--- config.mk ---
export PLATFORM = asap7
export DESIGN_NAME = mmio_timer
export DESIGN_NICKNAME = d
export VERILOG_FILES = /design/src/rtl/mmio_timer.sv
export SDC_FILE = /design/constraint.sdc
export NUM_CORES = 1
export LEC_CHECK = 0
export BUFFER_PORTS_ARGS = -buffer_cell BUFx2_ASAP7_75t_R
export CORE_ASPECT_RATIO = 1.4
export CORE_MARGIN = 1
export CORE_UTILIZATION = 60
export CORNER = TC
export DETAILED_ROUTE_END_ITERATION = 7
export MAX_ROUTING_LAYER = M5
export PLACE_DENSITY = 0.82
export SYNTH_ARGS = -nofsm -noshare
export SYNTH_HDL_FRONTEND = slang
export SYNTH_SLANG_ARGS = --single-unit
--- constraint.sdc ---
# times in ps, capacitances in fF
create_clock -name clk -period 465 [get_ports clk]
set_clock_uncertainty 15 [all_clocks]
set_input_delay 93 -clock clk [delete_from_list [all_inputs] [get_ports clk]]
set_output_delay 93 -clock clk [all_outputs]
set_load 2 [all_outputs]
--- src/rtl/mmio_timer.sv ---
// Memory-mapped one-shot down-counting timer with a programmable prescaler.
// Single-cycle registered bus: every cycle with cs high is acknowledged one cycle later.
module mmio_timer #(
   parameter logic [31:0] NAME0   = 32'h746d6572,
   parameter logic [31:0] VERSION = 32'h00000001
) (
   input  logic        clk,
   input  logic        reset,
   input  logic        cs,
   input  logic        we,
   input  logic [7:0]  address,
   input  logic [31:0] write_data,
   output logic [31:0] read_data,
   output logic        ready,
   output logic        running,
   output logic        expired
);

   localparam logic [7:0] AddrName0   = 8'h00;
   localparam logic [7:0] AddrVersion = 8'h02;
   localparam logic [7:0] AddrCtrl    = 8'h08;
   localparam logic [7:0] AddrStatus  = 8'h09;
   localparam logic [7:0] AddrPresc   = 8'h0a;
   localparam logic [7:0] AddrTimer   = 8'h0b;

   logic [31:0] prescaler_q;
   logic [31:0] timer_q;     // TIMER register doubles as the live down-counter
   logic [31:0] pre_ctr_q;
   logic        running_q;
   logic        expired_q;
   logic        ready_q;
   logic [31:0] read_data_q;

   logic        bus_wr;
   logic        bus_rd;
   logic        ctrl_wr;
   logic        stop_req;
   logic        start_req;
   logic        final_tick;
   logic [31:0] presc_eff;
   logic [31:0] rd_mux;

   always_comb begin
      bus_wr     = cs & we;
      bus_rd     = cs & ~we;
      ctrl_wr    = bus_wr && (address == AddrCtrl);
      stop_req   = ctrl_wr && write_data[1];
      start_req  = ctrl_wr && write_data[0] && !write_data[1] && !running_q
                   && (timer_q != 32'd0);
      presc_eff  = (prescaler_q == 32'd0) ? 32'd1 : prescaler_q;
      final_tick = running_q && (pre_ctr_q <= 32'd1) && (timer_q == 32'd1);
   end

   always_comb begin
      rd_mux = 32'h0;
      case (address)
         AddrName0:   rd_mux = NAME0;
         AddrVersion: rd_mux = VERSION;
         AddrStatus:  rd_mux = {31'h0, running_q};
         AddrPresc:   rd_mux = prescaler_q;
         AddrTimer:   rd_mux = timer_q;
         default:     rd_mux = 32'h0;
      endcase
   end

   always_ff @(posedge clk) begin
      if (reset) begin
         prescaler_q <= 32'h0;
         timer_q     <= 32'h0;
         pre_ctr_q   <= 32'h0;
         running_q   <= 1'b0;
         expired_q   <= 1'b0;
         ready_q     <= 1'b0;
         read_data_q <= 32'h0;
      end else begin
         ready_q     <= cs;
         read_data_q <= bus_rd ? rd_mux : 32'h0;
         // A stop landing on the final count suppresses the pulse but still lets t_ctr reach 0.
         expired_q   <= final_tick && !stop_req;

         if (running_q) begin
            if (pre_ctr_q > 32'd1) begin
               pre_ctr_q <= pre_ctr_q - 32'd1;
            end else begin
               pre_ctr_q <= presc_eff;
               if (timer_q != 32'd0) begin
                  timer_q <= timer_q - 32'd1;
               end
            end
            if (stop_req || final_tick) begin
               running_q <= 1'b0;
            end
         end else begin
            if (start_req) begin
               pre_ctr_q <= presc_eff;
               running_q <= 1'b1;
            end
            if (bus_wr && (address == AddrPresc)) begin
               prescaler_q <= write_data;
            end
            if (bus_wr && (address == AddrTimer)) begin
               timer_q <= write_data;
            end
         end
      end
   end

   assign read_data = read_data_q;
   assign ready     = ready_q;
   assign running   = running_q;
   assign expired   = expired_q;

endmodule

# [Word-level counts from Yosys, hierarchy flattened]
# Index checks and enable logic that the tools add are counted.
# Widths: inputs -> output; s select.
[op_classes] n_lt_le_gt_ge=2 n_bitwise=5 eq_ne=8 addsub=2 muxes=12 n_reduce_logical=23
[ops] op="$mux 32" n=8
[ops] op="$pmux 32 s5" n=1
[ops] op="$sub 32x1->32 const B" n=2
[ops] op="$eq 32x1->1 const B" n=1
[ops] op="$eq 8x4->1 const B" n=4
[ops] op="$gt 32x1->1 const B" n=1
[ops] op="$le 32x1->1 const B" n=1
[ops] op="$logic_not 32->1" n=1
[ops] op="$reduce_bool 32->1" n=1
[ops] op="$logic_and 1x1->1" n=11
[ops] op="$eq 8x2->1 const B" n=1
[ops] op="$logic_not 8->1" n=1
[ops] op="$reduce_bool 2->1" n=2
[ops] op="$logic_not 1->1" n=3
[ops] op="$mux 1" n=3
[ops] op="$not 1->1" n=3
[ops] op="$reduce_and 3->1" n=1
[ops] op="$and 1x1->1" n=2
[ops] op="$ne 2x1->1 const B" n=1
[ops] op="$ne 2x2->1 const B" n=1
[ops] op="$reduce_and 2->1" n=1
[ops] op="$reduce_or 2->1" n=1
[ops] op="$logic_or 1x1->1" n=1
[totals] output_inout_bits=35 inputBits=44 register_bits=131 word_cells=59

# [Depth between registers and ports, before layout]
# Gate-level depths: netlist of the first run.
[logic_depth] depth_word=8 depth_mapped=9 ltp_nobuf=6

# [Worst setup path before layout of the first run]
# No wires, ideal clock.
[synth_timing] path_kind="input to register" from="input port address[2]" to="register prescaler_q[10]" setup_time_ps=20.1 arrival_time_ps=360.7 required_ps=429.9 path_buffers=3 slack_ps=69.2 stages=9 cell_sequence="OR5x1 OR2x2 OR3x1 BUFx6f OR3x1 BUFx6f BUFx6f NAND2x1 OA211x2"
[synth_via] elab_chain_len=3
[synth_lines] element="start, declared" line="11" source="input logic [7:0] address,"
[synth_lines] element="$eq 8x4->1" line="98" source="if (bus_wr && (address == AddrPresc)) begin"
[synth_lines] element="$logic_and 1x1->1" line="98"
[synth_lines] element="$reduce_and 2->1 (no line)"
[synth_lines] element="end signal, assigned" line="99" source="prescaler_q <= write_data;"
[synth_lines] element="end, declared" line="26" source="logic [31:0] prescaler_q;"
# Every way passes these cells.
# A chain may end at the register's enable or synchronous reset.

# [Worst setup path in the final report of the first run]
[layout_timing] from="register pre_ctr_q[8]" to="register timer_q[13]"
[layout_via] elab_chain_len=3
[layout_lines] element="start, declared" line="28" source="logic [31:0] pre_ctr_q;"
[layout_lines] element="start signal, assigned" line="83" source="pre_ctr_q <= pre_ctr_q - 32'd1;"
[layout_lines] element="start signal, assigned" line="85" source="pre_ctr_q <= presc_eff;"
[layout_lines] element="start signal, assigned" line="95" source="pre_ctr_q <= presc_eff;"
[layout_lines] element="$gt 32x1->1" line="82" source="if (pre_ctr_q > 32'd1) begin"
[layout_lines] element="$ne 2x2->1 (no line)"
[layout_lines] element="$reduce_and 3->1 (no line)"
[layout_lines] element="end signal, assigned" line="87" source="timer_q <= timer_q - 32'd1;"
[layout_lines] element="end signal, assigned" line="102" source="timer_q <= write_data;"
[layout_lines] element="end, declared" line="27" source="logic [31:0] timer_q;"
# Every way passes these cells.

==> results of run 1 <==
## cells in the final DEF, fill, tap and decap left out, types with 3 or more instances in the layout
cell type             instances
AOI21x1_ASAP7_75t_R          29
OR5x1_ASAP7_75t_R             5
AOI211x1_ASAP7_75t_R          8
OAI22x1_ASAP7_75t_R          17
AO31x2_ASAP7_75t_R           13
AND4x1_ASAP7_75t_R           52
XOR2x2_ASAP7_75t_R            3
NAND3x1_ASAP7_75t_R           6
BUFx24_ASAP7_75t_R            3
OR4x1_ASAP7_75t_R             6
BUFx10_ASAP7_75t_R           17
INVx1_ASAP7_75t_R            94
BUFx3_ASAP7_75t_R            18
OAI21x1_ASAP7_75t_R          16
OA211x2_ASAP7_75t_R          58
OA21x2_ASAP7_75t_R           47
NOR2x1_ASAP7_75t_R           24
AND5x1_ASAP7_75t_R           20
BUFx2_ASAP7_75t_R            79
BUFx6f_ASAP7_75t_R            5
AND2x2_ASAP7_75t_R           32
AO221x1_ASAP7_75t_R           7
AND3x1_ASAP7_75t_R           50
OR3x1_ASAP7_75t_R            12
AO21x1_ASAP7_75t_R           60
OR2x2_ASAP7_75t_R            13
DFFHQNx1_ASAP7_75t_R        130
AO32x1_ASAP7_75t_R           25
NAND2x1_ASAP7_75t_R          75
INVx5_ASAP7_75t_R             5
AOI221x1_ASAP7_75t_R          6
## state kept, by name, indices dropped and copies added, names as in the netlist
register / cells
pre_ctr_q: 32
prescaler_q: 32
read_data: 32
timer_q: 32
expired: 1
ready: 1
running: 1
## per-layer routing
metal	wire length [µm]	vias up	GRT usage, %
M2	869	4855	27.60
M7	0	-	-
M6	0	0	-
M3	1456	667	30.12
M1	-	3356	-
M5	163	0	5.627
M4	269	146	2.394
## cell usage after synthesis, drive strengths merged, types with 29 or more instances
cell type  count
OA211         58
NAND2         75
INV           96
AO21          60
AND3          50
AND2          32
AND4          52
DFFHQN       131
AOI21         29
BUF           71
OA21          47
## critical path, cell delays in order, from the launching register on
cell and delay (ps):
DFFHQNx1_ASAP7_75t_R 76, AND4x1_ASAP7_75t_R 58, AND5x1_ASAP7_75t_R 54, AND4x1_ASAP7_75t_R 76
AO21x1_ASAP7_75t_R 86, AOI21x1_ASAP7_75t_R 27, OA21x2_ASAP7_75t_R 28
## report_power, final
group / switching (mW) / internal, mW / total (mW)
registers: 0.000367 / 0.335 / 0.335
logic: 0.0161 / 0.0108 / 0.0269
clock network: 0.154 / 0.241 / 0.395
total: 0.171 / 0.587 / 0.758
## worst min path at each step
stage                                 end  cells past startpoint
2_1_floorplan  pre_ctr_q[30]$_SDFFE_PP0P_                      1
3_3_place_gp   pre_ctr_q[30]$_SDFFE_PP0P_                      1
3_5_place_dp   pre_ctr_q[11]$_SDFFE_PP0P_                      1
4_1_cts                  ready$_SDFF_PP0_                      2
5_1_grt                  ready$_SDFF_PP0_                      2
6_report                 ready$_SDFF_PP0_                      2
## through the flow
stage	power (mW)	util (%)	setup slack, ps	area (µm²)
after floorplan	0.3624	-	69.16	112.2
after global placement	0.3728	64.35	42.02	117.9
after detailed placement	0.3728	64.35	38.91	117.9
after CTS	0.7579	67.74	39.26	124.1
after global routing	0.7687	67.74	22.78	124.1
final	0.7575	67.74	33.90	124.1
## final cells by class
type	instances	area, µm²
tap	118	3.441
sequential	131	38.21
inverter	96	4.228
multi-input combinational	594	64.04
timing repair buffer	101	7.990
fill	1034	59.11
clock buffer	23	5.074
clock inverter	9	1.137
## logic make-up (layout without fill, tap and decap cells)
logic type	after synthesis	after routing	synth area share, %
AOI/OAI and AO/OA	292	292	31.30
xor gates and xnor gates	5	5	0.7149
buffers and inverters	167	229	8.852
DFF	131	131	34.06
and+or+nand+nor	297	297	25.07
==> flow_summary.rst, run 1 <==
.. list-table::
   :header-rows: 1

   * - Metric
     - Value
   * - Launch point of the worst reg-to-reg path
     - pre_ctr_q[8]$_SDFFE_PP0P_
   * - Maximum number of pins on one net before global-route repair
     - 59
   * - Clock root cell
     - BUFx4_ASAP7_75t_R
   * - Die Footprint
     - 246.4 µm²
   * - Number of nets in the final layout
     - 985
   * - Final worst-path cycle share
     - 92.71%
   * - Num ports
     - 79
   * - Max-Slew Margin vs Limit
     - 52.93%
   * - Static leakage
     - 133.3 nW
   * - CTS tree
     - done
   * - Die Span X
     - 13.56 µm
   * - Number of diodes added for antenna fixing
     - 0
   * - Count of endpoints failing hold in the final timing report
     - 0
   * - Worst Hold Launch
     - cs
   * - Port-buffer cells
     - 78
   * - Final max-slew violation count
     - 0
   * - Count of mapped cells out of synthesis
     - 892
   * - Clock latency on the worst-skew pair
     - 85 ps
   * - Area delta synth->final
     - 10.66%
   * - Post-synthesis cell type with the largest combined area
     - DFFHQNx1_ASAP7_75t_R
   * - Drt pass-1 iters
     - 5
   * - Netlist area before placement
     - 112.2 µm²
   * - Buffer levels on the longest clock path
     - 2
   * - Post-CTS setup buffer count
     - 0
   * - Critical path startpoint
     - pre_ctr_q[8]$_SDFFE_PP0P_
   * - Minimum hold slack
     - 18.51 ps
   * - F_max
     - 2320 MHz
   * - Sum of overflow across all layers after global routing
     - 0
   * - Placed cell count
     - 1,040
   * - Top area cells in the synthesized netlist
     - DFFHQNx1_ASAP7_75t_R (34%), OA211x2_ASAP7_75t_R (6.0%), NAND2x1_ASAP7_75t_R (5.8%)
   * - Number of instances resized during post-cts repair
     - 0
   * - Synthesis warning total
     - 1
   * - Largest vdd supply drop
     - 2.567 mV
   * - First-pass GRT wire length
     - 4154 µm
   * - Average wire length per cell after detail routing
     - 2.573 µm
   * - Syn Nets
     - 936
   * - Starting DRT DRC Count
     - 197
   * - Least-Margin Pin Slew
     - 150.6 ps
   * - Pwr/cell area
     - 6103 mW/mm²
   * - Clock sinks
     - 131
   * - Remaining DRCs
     - 0
   * - Share of cells above drive strength 1
     - 32.49%
   * - Final critical-path required period
     - 431.1 ps
   * - Setup slack on the worst flop-to-flop path
     - 34 ps
   * - Die Height
     - 18.18 µm
   * - Clock-pin slew of the registers on the worst-case setup and hold paths
     - 16 ps
   * - Final-report setup violation count
     - 0
   * - Setup repair after global routing missed its margin
     - no
   * - Dpl hpwl
     - 2016 µm
   * - Setup TNS Final
     - 0 ps
   * - Count of maximum capacitance violations
     - 0
   * - Non-filler instance count after layout
     - 1,072
   * - Most used flip-flop cell after synthesis
     - DFFHQNx1_ASAP7_75t_R
   * - H-tree depth reported by CTS
     - 4
   * - Flip-flop and latch count after synthesis
     - 131
   * - Largest fanout of any net on the critical path
     - 11
   * - Arrival time worst endpoint
     - 495 ps
   * - Class of the most critical setup path
     - flop to flop
   * - Worst R2R Path Depth
     - 6
   * - Count of hold buffers inserted by post-cts repair
     - 0
   * - Data required time of the worst path
     - 529 ps
   * - Number of distinct library cells after synthesis
     - 36
   * - Remaining number of nets flagged by the antenna check after routing
     - 0
   * - Core Footprint
     - 183.2 µm²
   * - Syn Area/Cell
     - 0.1257 µm²
   * - Number of clock buffers inserted by TritonCTS
     - 17
   * - Global-route usage over all layers
     - 17.74%
   * - Post-DR vias/cell
     - 8.418
   * - Via count of the first global-routing pass
     - 8,093
   * - Routed wire length
     - 2758 µm
   * - Outcome
     - finished, final reports clean
   * - Worst reg2reg endpoint
     - timer_q[13]$_SDFFE_PP0P_
   * - Via Count
     - 9,024
   * - CP endpoint
     - timer_q[13]$_SDFFE_PP0P_
   * - Fraction of the yosys area taken by sequential cells
     - 34.06%
   * - Synth top area share
     - 34.06%
   * - Min-delay worst type
     - input port to flop
   * - Num rows
     - 59
   * - Crit path launch type
     - flop
   * - Placer congestion estimate
     - 0.6828
   * - Effective utilization at floorplan
     - 61.22%
   * - Kind of end point of the critical path
     - flop
   * - Share of flip-flops with an asynchronous set or reset after synthesis
     - 0%
No activity file was read; power rests on OpenSTA's default activity.
==> run 2: changes to the inputs <==
- CORE_UTILIZATION: 60 -> 50
- PLACE_DENSITY: 0.82 -> 0.71
==> flow_summary.rst, run 2 (same netlist as run 1, synthesis figures left out) <==
.. list-table::
   :header-rows: 1

   * - Metric
     - Value
   * - Clock sinks
     - 131
   * - H-tree depth reported by CTS
     - 4
   * - Kind of cell with the highest combined delay on the critical path
     - buffers and inverters
   * - Number of nets in the final layout
     - 983
   * - Sequential share of power
     - 44.2%
   * - Worst slack at placement
     - 43.27 ps
   * - Number of fill cells in the layout
     - 1,174
   * - Worst reg2reg endpoint
     - timer_q[0]$_SDFFE_PP0P_
   * - Min-delay worst type
     - input port to flop
   * - Maximum number of pins on one net before global-route repair
     - 76
   * - Max-Slew Margin vs Limit
     - 46.87%
   * - Clock root cell
     - BUFx4_ASAP7_75t_R
   * - M2 capacity usage during global routing
     - 24.64%
   * - Drt pass-1 iters
     - 4
   * - Largest vdd supply drop
     - 2.842 mV
   * - M3 Track Usage GR
     - 26.33%
   * - Most Used Layer, Global Route
     - M3
   * - F_max
     - 2428 MHz
   * - Largest fanout of any net on the critical path
     - 23
   * - Setup slack on the worst flop-to-flop path
     - 72 ps
   * - Buffer and inverter count on the worst path
     - 3
   * - Slowest stage cell, crit path
     - DFFHQNx2_ASAP7_75t_R
   * - Routed wire length
     - 2814 µm
   * - Crit path launch type
     - flop
   * - Number of instances resized during post-cts repair
     - 0
   * - Starting DRT DRC Count
     - 235
   * - Num ports
     - 79
   * - Critical path cell sequence
     - INVx2 -> BUFx3 -> BUFx2
   * - Launch point of the worst reg-to-reg path
     - pre_ctr_q[8]$_SDFFE_PP0P_
   * - Pwr/cell area
     - 6131 mW/mm²
   * - Sum of overflow across all layers after global routing
     - 0
   * - Final-report setup violation count
     - 0
   * - Count of maximum capacitance violations
     - 0
   * - Combined flip-flop and latch cell area
     - 38.21 µm²
   * - Clock-pin slew of the registers on the worst-case setup and hold paths
     - 16 ps
   * - Outcome
     - finished, final reports clean
   * - Via count of the first global-routing pass
     - 7,758
   * - Via Count
     - 8,773
   * - Remaining DRCs
     - 0
   * - Global-route usage over all layers
     - 15.35%
   * - Die Footprint
     - 289.1 µm²
   * - Data required time of the worst path
     - 357 ps
   * - Buffer levels on the longest clock path
     - 2
   * - Post-DR vias/cell
     - 8.123
   * - Net switching power of the design
     - 0.1553 mW
   * - Final worst-path cycle share
     - 88.56%
   * - Most frequent standard cell in the layout excluding fill and tap cells
     - DFFHQNx1_ASAP7_75t_R
   * - Number of diodes added for antenna fixing
     - 0
   * - Least-Margin Pin Slew
     - 170.0 ps
   * - Sum of internal, switching and leakage power
     - 0.7604 mW
   * - CP endpoint
     - running
   * - Dpl hpwl
     - 2080 µm
   * - Die Height
     - 19.72 µm
   * - Internal power contribution
     - 0.6049 mW
   * - Class of the most critical setup path
     - flop to output pin
   * - Total area of multi-input combinational cells
     - 64.04 µm²
   * - CTS tree
     - done
   * - First-pass GRT wire length
     - 4217 µm
   * - Combinational Power Share
     - 3.6%
   * - Number of clock buffers inserted by TritonCTS
     - 17
   * - Core Footprint
     - 220.8 µm²
   * - Setup TNS Final
     - 0 ps
   * - Die Span X
     - 14.66 µm
   * - Port-buffer cells
     - 78
   * - Placer congestion estimate
     - 0.6643
   * - Count of endpoints failing hold in the final timing report
     - 0
   * - Area delta synth->final
     - 10.57%
   * - Net switching share of the total power
     - 20.42%
   * - Post-CTS setup buffer count
     - 0
   * - Num rows
     - 65
   * - Final max-slew violation count
     - 0
   * - Remaining number of nets flagged by the antenna check after routing
     - 0
   * - Setup repair after global routing missed its margin
     - no
   * - Count of hold buffers inserted by post-cts repair
     - 0
   * - Minimum hold slack
     - 19.54 ps
   * - Worst R2R Path Depth
     - 6
   * - Fraction of power consumed by the clock network
     - 52.2%
   * - Average wire length per cell after detail routing
     - 2.606 µm
   * - Stage delay of the slowest cell on the critical path
     - 69 ps
   * - Clock latency on the worst-skew pair
     - 85 ps
   * - Effective utilization at floorplan
     - 50.80%
   * - Number of stages on the worst setup path
     - 3
   * - Static leakage
     - 132.7 nW
   * - Setup slack after layout
     - 53.17 ps
   * - Final critical-path required period
     - 411.8 ps
   * - Global routing M4 resource utilization
     - 2.158%
   * - Critical path startpoint
     - running$_SDFF_PP0_
   * - Utilization after layout
     - 56.16%
   * - Highest-count cells in the layout ignoring fill and taps
     - DFFHQNx1_ASAP7_75t_R (130), INVx1_ASAP7_75t_R (94), BUFx2_ASAP7_75t_R (80)
   * - Share of cells above drive strength 1
     - 32.21%
   * - Arrival time worst endpoint
     - 304 ps
   * - Kind of end point of the critical path
     - output pin
-- run 2: power groups by stage --
stage	Combinational, mW	Clock (mW)	Sequential [mW]
finish	0.0273	0.397	0.336
floorplan	0.0162	0	0.346
detailed placement	0.0270	0	0.346
global placement	0.0269	0	0.346
global route	0.0283	0.410	0.335
CTS	0.0271	0.399	0.336
-- run 2: cell type report --
type | instances | share of cell area [%]
inverters | 96 | 3.409
well taps | 130 | 3.057
clock inverters | 3 | 0.2116
flip-flops and latches | 131 | 30.81
clock buffers | 27 | 4.620
multi-input cells | 594 | 51.63
repair buffers | 99 | 6.254
-- run 2: through the flow --
stage,instance area (µm²),instances
2_1_floorplan,112.2,892
3_3_place_gp,118.0,1050
3_5_place_dp,118.0,1050
4_1_cts,124.0,1080
5_1_grt,124.0,1080
6_report,124.0,1080
-- run 2: per-layer routing --
layer	share of wire [%]	routed length (µm)	vias to the layer above
M1	-	-	3350
M2	34	965	4769
M3	54	1533	552
M4	7.4	207	102
M5	3.8	108	0
M6	0	0	0
M7	0	0	-
-- run 2: worst min path at each step --
stage	cells past startpoint	from	slack, ps	to
finish	2	cs	20	ready$_SDFF_PP0_
global route	2	cs	14	ready$_SDFF_PP0_
CTS	2	cs	16	ready$_SDFF_PP0_
detailed placement	1	pre_ctr_q[30]$_SDFFE_PP0P_	47	pre_ctr_q[30]$_SDFFE_PP0P_
global placement	1	pre_ctr_q[30]$_SDFFE_PP0P_	47	pre_ctr_q[30]$_SDFFE_PP0P_
floorplan	1	pre_ctr_q[30]$_SDFFE_PP0P_	44	pre_ctr_q[30]$_SDFFE_PP0P_
-- run 2: worst register-to-register path, stage delays in order (launching register included) --
cell	delay (ps)
DFFHQNx1_ASAP7_75t_R	72
AND4x1_ASAP7_75t_R	58
AND5x1_ASAP7_75t_R	55
AND3x1_ASAP7_75t_R	69
XNOR2x2_ASAP7_75t_R	56
OA21x2_ASAP7_75t_R	23
OA211x2_ASAP7_75t_R	37
==> run 3: changes to the inputs <==
==> constraint.sdc (replaced) <==
# times in ps, capacitances in fF
create_clock -name clk -period 465 [get_ports clk]
set_clock_uncertainty 15 [all_clocks]
set_input_delay 46.5 -clock clk [delete_from_list [all_inputs] [get_ports clk]]
set_output_delay 46.5 -clock clk [all_outputs]
set_load 2 [all_outputs]
==> flow_summary.rst, run 3 (same netlist as run 1, synthesis figures left out) <==
.. list-table::
   :header-rows: 1

   * - Metric
     - Value
   * - Via Count
     - 9,205
   * - Port-buffer cells
     - 78
   * - Crit path launch type
     - flop
   * - Number of clock buffers inserted by TritonCTS
     - 17
   * - Setup repair after global routing missed its margin
     - no
   * - Global-route usage over all layers
     - 16.26%
   * - Num ports
     - 79
   * - Maximum number of pins on one net before global-route repair
     - 76
   * - Worst slack at placement
     - 62.41 ps
   * - F_max
     - 2422 MHz
   * - Number of instances resized during post-cts repair
     - 0
   * - CTS tree
     - done
   * - Outcome
     - finished, final reports clean
   * - Clock sinks
     - 131
   * - Clock latency on the worst-skew pair
     - 86 ps
   * - Buffer levels on the longest clock path
     - 2
   * - Dpl hpwl
     - 2087 µm
   * - Via count of the first global-routing pass
     - 8,350
   * - Share of cells above drive strength 1
     - 36.68%
   * - Sum of overflow across all layers after global routing
     - 0
   * - Clock-pin slew of the registers on the worst-case setup and hold paths
     - 16 ps
   * - Clock root cell
     - BUFx4_ASAP7_75t_R
   * - Drt pass-1 iters
     - 4
   * - Arrival time worst endpoint
     - 476 ps
   * - Starting DRT DRC Count
     - 271
   * - Area delta synth->final
     - 14.75%
   * - Die Height
     - 19.72 µm
   * - Max-Slew Margin vs Limit
     - 53.61%
   * - Pwr/cell area
     - 6017 mW/mm²
   * - Die Footprint
     - 289.1 µm²
   * - Min-delay worst type
     - input port to flop
   * - Least-Margin Pin Slew
     - 148.4 ps
   * - Number of diodes added for antenna fixing
     - 0
   * - Final critical-path required period
     - 413.0 ps
   * - Placer congestion estimate
     - 0.6535
   * - Placed cell areas
     - 117.6 µm²
   * - H-tree depth reported by CTS
     - 4
   * - Final max-slew violation count
     - 0
   * - Remaining DRCs
     - 0
   * - Num rows
     - 65
   * - Kind of end point of the critical path
     - flop
   * - Static leakage
     - 136.5 nW
   * - Die Span X
     - 14.66 µm
   * - Final worst-path cycle share
     - 88.81%
   * - Largest fanout of any net on the critical path
     - 11
   * - Setup slack after layout
     - 52.03 ps
   * - Routed wire length
     - 2949 µm
   * - Highest-count cells in the layout ignoring fill and taps
     - BUFx2_ASAP7_75t_R (149), DFFHQNx1_ASAP7_75t_R (130), INVx1_ASAP7_75t_R (94)
   * - Data required time of the worst path
     - 528 ps
   * - Final-report setup violation count
     - 0
   * - Post-route cell area
     - 128.7 µm²
   * - Count of endpoints failing hold in the final timing report
     - 0
   * - Number of nets in the final layout
     - 1,048
   * - Post-DR vias/cell
     - 8.025
   * - Effective utilization at floorplan
     - 50.80%
   * - Largest vdd supply drop
     - 1.906 mV
   * - Remaining number of nets flagged by the antenna check after routing
     - 0
   * - Most frequent standard cell in the layout excluding fill and tap cells
     - BUFx2_ASAP7_75t_R
   * - First-pass GRT wire length
     - 4455 µm
   * - Core Footprint
     - 220.8 µm²
   * - Average wire length per cell after detail routing
     - 2.571 µm
   * - Class of the most critical setup path
     - flop to flop
   * - Setup TNS Final
     - 0 ps
   * - Count of maximum capacitance violations
     - 0
==> run 3: power by group <==
group          internal [mW]  switching, mW
Clock                  0.256          0.145
Sequential             0.335       0.000383
Combinational         0.0179         0.0191
Total                  0.610          0.165
==> run 3: routing by layer <==
layer	GRT usage, %	wire (µm)
M2	25.19	956
M3	27.92	1604
M4	2.628	252
M5	4.476	136
M6	-	0
M7	-	0
==> run 3: worst paths after layout <==
check	start	endpoint	slack, ps	cells past startpoint
min reg2reg	pre_ctr_q[11]$_SDFFE_PP0P_	pre_ctr_q[11]$_SDFFE_PP0P_	47	1
max reg2reg	pre_ctr_q[8]$_SDFFE_PP0P_	timer_q[2]$_SDFFE_PP0P_	52	6
min	write_data[28]	timer_q[28]$_SDFFE_PP0P_	5	4
max	pre_ctr_q[8]$_SDFFE_PP0P_	timer_q[2]$_SDFFE_PP0P_	52	6
==> run 3: worst max-delay path, cell delays in order (launching register included) <==
cell	delay [ps]
DFFHQNx1_ASAP7_75t_R	70
AND4x1_ASAP7_75t_R	55
AND5x1_ASAP7_75t_R	53
AND4x1_ASAP7_75t_R	69
AO21x1_ASAP7_75t_R	82
AOI21x1_ASAP7_75t_R	25
OA21x2_ASAP7_75t_R	28
==> run 3: repair_timing <==
action                                 in CTS  in global routing
endpoints found under the hold margin      56                  0
setup buffers                               0                  0
hold buffers                               69                  0
==> run 3: layout make-up <==
cell class | instances | area (µm²)
inverter | 96 | 4.228
sequential | 131 | 38.21
clock inverter | 6 | 0.5686
tap | 130 | 3.791
timing repair buffer | 164 | 12.32
multi-input combinational | 594 | 64.04
fill | 1220 | 92.10
clock buffer | 26 | 5.555
==> run 3: stage by stage <==
step / hold WS [ps] / cells / power (mW) / util, %
6_report: 5.034 / 1147 / 0.7744 / 58.29
4_1_cts: 1.573 / 1147 / 0.7759 / 58.29
5_1_grt: 2.022 / 1147 / 0.7864 / 58.29
2_1_floorplan: 39.66 / 892 / 0.3624 / -
3_5_place_dp: 46.01 / 1046 / 0.3731 / 53.24
3_3_place_gp: 46.47 / 1046 / 0.3731 / 53.24
